## config.mk

```make
export PLATFORM = asap7
export DESIGN_NAME = fir_seq_ctrl
export DESIGN_NICKNAME = d
export VERILOG_FILES = /design/src/rtl/fir_seq_ctrl.sv
export SDC_FILE = /design/constraint.sdc
export NUM_CORES = 1
export LEC_CHECK = 0
export BUFFER_PORTS_ARGS = -buffer_cell BUFx2_ASAP7_75t_R
export CAP_MARGIN = 20
export CORE_ASPECT_RATIO = 1.5
export CORE_UTILIZATION = 45
export CORNER = TC
export CTS_BUF_LIST = BUFx16f_ASAP7_75t_R
export DETAILED_ROUTE_END_ITERATION = 6
export PLACE_DENSITY_LB_ADDON = 0.1
export SYNTH_ARGS = -nofsm -noshare
export SYNTH_HDL_FRONTEND = slang
export SYNTH_SLANG_ARGS = --single-unit
```

## constraint.sdc

```tcl
# times in ps, capacitances in fF
create_clock -name clk -period 234 [get_ports clk]
set_input_delay 46.8 -clock clk [delete_from_list [all_inputs] [get_ports clk]]
set_output_delay 46.8 -clock clk [all_outputs]
set_load 3 [all_outputs]
```

## src/rtl/fir_seq_ctrl.sv

```systemverilog
// rtl/fir_seq_ctrl.sv - pin strobe sequencer feeding coefficient loads and samples into a FIR
// Turns a slow async strobe into single-cycle FIR transfers and captures the result after latency.
module fir_seq_ctrl #(
  parameter int NUM_TAPS    = 4,
  parameter int FIR_LATENCY = 2,
  parameter int DATA_W      = 8,
  parameter int OUT_W       = 14,
  localparam int IDX_W      = $clog2(NUM_TAPS),
  localparam int CNT_W      = $clog2(FIR_LATENCY + 1)
) (
  input  logic              clk,
  input  logic              rst_n,
  input  logic              ena,
  input  logic [DATA_W-1:0] din,
  input  logic              strobe,
  input  logic              mode,
  output logic [DATA_W-1:0] fir_x,
  output logic              fir_tvalid,
  output logic              fir_set_coeffs,
  input  logic [OUT_W-1:0]  fir_y,
  output logic [OUT_W-1:0]  y_out,
  output logic              y_valid,
  output logic              coeffs_ready,
  output logic [IDX_W-1:0]  coeff_idx,
  output logic              busy,
  output logic              err_nocoef,
  output logic              err_overrun
);

  typedef enum logic [1:0] {S_IDLE, S_WAIT, S_CAPTURE} state_t;

  localparam logic [IDX_W-1:0] LAST_IDX = IDX_W'(NUM_TAPS - 1);
  localparam logic [CNT_W-1:0] CNT_INIT = CNT_W'(FIR_LATENCY - 1);

  state_t             state_q, state_d;
  logic               sync1_q, sync2_q, sync3_q;
  logic [CNT_W-1:0]   cnt_q, cnt_d;
  logic [DATA_W-1:0]  fir_x_d;
  logic               fir_tvalid_d, fir_set_coeffs_d;
  logic [OUT_W-1:0]   y_out_d;
  logic               y_valid_d;
  logic               coeffs_ready_d;
  logic [IDX_W-1:0]   coeff_idx_d;
  logic               err_nocoef_d, err_overrun_d;
  logic               strobe_event;

  // sync3 exists only to detect the rising edge of the synchronized strobe
  assign strobe_event = sync2_q & ~sync3_q & ena;
  assign busy         = (state_q == S_WAIT) || (state_q == S_CAPTURE);

  always_ff @(posedge clk or negedge rst_n) begin
    if (!rst_n) begin
      state_q        <= S_IDLE;
      sync1_q        <= 1'b0;
      sync2_q        <= 1'b0;
      sync3_q        <= 1'b0;
      cnt_q          <= '0;
      fir_x          <= '0;
      fir_tvalid     <= 1'b0;
      fir_set_coeffs <= 1'b0;
      y_out          <= '0;
      y_valid        <= 1'b0;
      coeffs_ready   <= 1'b0;
      coeff_idx      <= '0;
      err_nocoef     <= 1'b0;
      err_overrun    <= 1'b0;
    end else begin
      state_q        <= state_d;
      sync1_q        <= strobe;
      sync2_q        <= sync1_q;
      sync3_q        <= sync2_q;
      cnt_q          <= cnt_d;
      fir_x          <= fir_x_d;
      fir_tvalid     <= fir_tvalid_d;
      fir_set_coeffs <= fir_set_coeffs_d;
      y_out          <= y_out_d;
      y_valid        <= y_valid_d;
      coeffs_ready   <= coeffs_ready_d;
      coeff_idx      <= coeff_idx_d;
      err_nocoef     <= err_nocoef_d;
      err_overrun    <= err_overrun_d;
    end
  end

  always_comb begin
    state_d          = state_q;
    cnt_d            = cnt_q;
    fir_x_d          = fir_x;
    fir_tvalid_d     = 1'b0;
    fir_set_coeffs_d = 1'b0;
    y_out_d          = y_out;
    y_valid_d        = 1'b0;
    coeffs_ready_d   = coeffs_ready;
    coeff_idx_d      = coeff_idx;
    err_nocoef_d     = err_nocoef;
    err_overrun_d    = err_overrun;

    case (state_q)
      S_IDLE: begin
        if (strobe_event) begin
          if (mode) begin
            fir_tvalid_d     = 1'b1;
            fir_set_coeffs_d = 1'b1;
            fir_x_d          = din;
            // Starting a new set invalidates the old one until it is complete
            if (coeff_idx == '0) coeffs_ready_d = 1'b0;
            if (coeff_idx == LAST_IDX) begin
              coeff_idx_d    = '0;
              coeffs_ready_d = 1'b1;
            end else begin
              coeff_idx_d = coeff_idx + 1'b1;
            end
          end else if (!coeffs_ready || coeff_idx != '0) begin
            err_nocoef_d = 1'b1;
          end else begin
            fir_tvalid_d = 1'b1;
            fir_x_d      = din;
            cnt_d        = CNT_INIT;
            state_d      = S_WAIT;
          end
        end
      end
      S_WAIT: begin
        if (strobe_event) err_overrun_d = 1'b1;
        if (cnt_q == '0) state_d = S_CAPTURE;
        else             cnt_d   = cnt_q - 1'b1;
      end
      S_CAPTURE: begin
        if (strobe_event) err_overrun_d = 1'b1;
        y_out_d   = fir_y;
        y_valid_d = 1'b1;
        state_d   = S_IDLE;
      end
      default: state_d = S_IDLE;
    endcase
  end

endmodule

```

==> flow_metrics.tcl <==
set metrics [dict create \
    start_kind "flip-flop" \
    die_area_um2 84.8 \
    ys.flop_type "DFFASRHQNx1" \
    finalNonFillerCells 320 \
    drt_iter0_drc 31 \
    drv_slew 0 \
    drc 0 \
    required_ps 187 \
    fin_total_pwr_uw 556 \
    path_cells "INVx2, NOR2x1, OR2x2, BUFx6f" \
    cts_tree "built" \
    yosysWarningCount 1 \
    rows 32 \
    crit_path_max_incr_delay_ps 63 \
    syn_to_final_growth_pct 44.3 \
    ys_ff_latch 37 \
    tightest_slew_ps 159 \
    min_period_over_period 1.01 \
    fmax_mhz 4230 \
    maxCapViolCount 0 \
    async_reset_ff_frac 1.00 \
    finalSetupViolCount 1 \
    reg2reg_depth 5 \
    peakVddDrop_mv 10.0 \
    insertion_delay_ps 40 \
    root_buffer "BUFx16f" \
    p_comb_frac 0.253 \
    place_inst 305 \
    antenna_left 0 \
    finClkSkew_ps 2.76 \
    netlist_area_um2 23.2 \
    grt_max_degree 38 \
    slew_headroom 0.502 \
    track_usage 0.0664 \
    hold_path_class "input port to flip-flop" \
    ys_seq_area_frac 0.605 \
    postCtsHoldBufs 0 \
    fin_area_um2 33.4 \
    hold_path_depth 1 \
    crit_type "flip-flop to output pin" \
    netlist.area_leader.share 0.605 \
    htree_levels 2 \
    p_clk_frac 0.408 \
    fin_util 0.664 \
    cts.sinks 37 \
    path_clk_slew_ps 10 \
    vias 1586 \
    dp_hpwl_um 319 \
    grt_pass1_wl_um 696 \
    status "finished with violations" \
    first_pass_iters 3 \
    p_leak_nw 26.1 \
    boundaryPins 58 \
    wl_per_cell_um 1.30 \
    netlist_top_cells_count "37 x DFFASRHQNx1, 34 x INVx1, 17 x AO21x1" \
    cp_top_family "flip-flops" \
    wl_m4_um 47 \
    p_sw_frac 0.298 \
    timing.final.crit_period_ps 236 \
    cts_buffers 5 \
    fin_setup_tns_ps -2.40 \
    slowest_stage "DFFASRHQNx1" \
    holdWs_ps 9.33 \
    die_x_um 7.86 \
    path_depth 4 \
    syn_area_per_cell_um2 0.157 \
    gp_congestion 0.509 \
    sequentialPowerShare 0.339 \
    dp_slack_ps 19.8 \
    wl_m2_um 135 \
    initial_core_util 0.460 \
    crit_fanout 4 \
    num-nets-final 283 \
    cp_data_arrival_time_ps 190 \
    routed_wl_um 415 \
    numPortBuffers 57 \
    rsz0062_at_grt "yes" \
    ys_types 26 \
    place_area_um2 30.9 \
    setup_slack_ps -2.40 \
    yosysMostFrequentCell "DFFASRHQNx1" \
    core_area_um2 50.4 \
    synth_area_leader_cell "DFFASRHQNx1" \
    violations "setup timing" \
    cts_buffer_depth 2 \
    vias_per_cell 4.96 \
    drive_gt1_frac 0.391 \
    p_per_area_mw_per_mm2 16600 \
    critPathCaptureType "output pin" \
    grt_pass1_vias 1598 \
    wl_m3_um 205 \
    hold_viol 0 \
    globalRouteOverflowTotal 0 \
    synth_cells 148 \
    yosys-top-cells-area "DFFASRHQNx1 61%, AO21x1 6.4%, INVx1 6.4%" \
    diodes 0 \
    critPathBufInv 2 \
    p_int_uw 390 \
    dieHeight_um 10.8 \
    power.switching_uw 166 \
]
cell usage in the layout, fill, tap and decap left out, types with 2 or more instances in the layout:
master,Yosys,final
AND3x1,9,9
TIEHIx1,1,37
OAI21x1,2,2
INVx1,34,33
XNOR2x2,2,2
INVx4,1,2
NAND2x1,2,2
AO21x2,7,7
INVx2,1,3
BUFx6f,1,3
AO21x1,17,17
AOI211x1,2,2
OA21x2,3,3
NOR2x1,15,15
BUFx2,1,56
BUFx3,3,11
BUFx16f,0,5
AND2x4,1,2
DFFASRHQNx1,37,37
sequential cells by signal, summed over array words and instances, names as in the netlist, 2 cells and up:
name / cells
fir_x: 8
y_out: 14
cnt_q: 2
state_q: 2
coeff_idx: 2
worst reg2reg max path: stages (launching register included):
cell and delay [ps]:
DFFASRHQNx1 74, BUFx3 29, AND5x2 27, BUFx6f 26
NAND2x2 23, AO21x2 30
worst paths after layout:
| path | start | to | slack, ps |
|---|---|---|---|
| min in group asynchronous | rst_n | fir_set_coeffs | 37 |
| hold / removal | strobe | sync1_q | 9 |
| max in group asynchronous | rst_n | y_out[6] | 166 |
| setup reg to reg | state_q[1] | fir_x[1] | 8 |
| setup / recovery | state_q[0] | busy | -2 |
| hold reg to reg | sync1_q | sync2_q | 49 |
routing by layer:
metal,vias up,GRT usage,share of wire
M1,630,-,-
M2,843,0.125,0.33
M3,82,0.135,0.49
M4,31,0.0384,0.11
M5,0,0.0280,0.065
M6,0,0,0
M7,-,0,0
power by group through the flow:
stage                     Clock [mW]  Sequential (mW)  Combinational (mW)
after floorplan                    0            0.192              0.0871
after detailed placement           0            0.191               0.139
final                          0.227            0.188               0.141
after global placement             0            0.190               0.139
after CTS                      0.229            0.188               0.141
after global routing           0.234            0.190               0.148
layout make-up:
cell class / instances / area (um^2)
multi-input cells: 69 / 7.06
flip-flops and latches: 37 / 14.0
inverters: 36 / 1.65
clock buffers: 5 / 1.60
tie cells: 37 / 1.62
well taps: 64 / 1.87
repair buffers: 70 / 5.48
clock inverters: 2 / 0.146
fillers: 290 / 16.9
cell families after synthesis:
| group | synth area share |
|---|---|
| buffers and inverters | 0.0912 |
| DFF | 0.605 |
| xor gates and xnor gates | 0.0138 |
| other | 0.00189 |
| and+or+nand+nor | 0.143 |
| AOI/OAI and AO/OA | 0.145 |
timing repair:
action                     4_1_cts  5_1_grt
setup buffers                    7        1
setup endpoints to repair        1        1
pin swaps                        2        1
gates resized for setup          4        0
No activity file was read; power rests on OpenSTA's default activity.
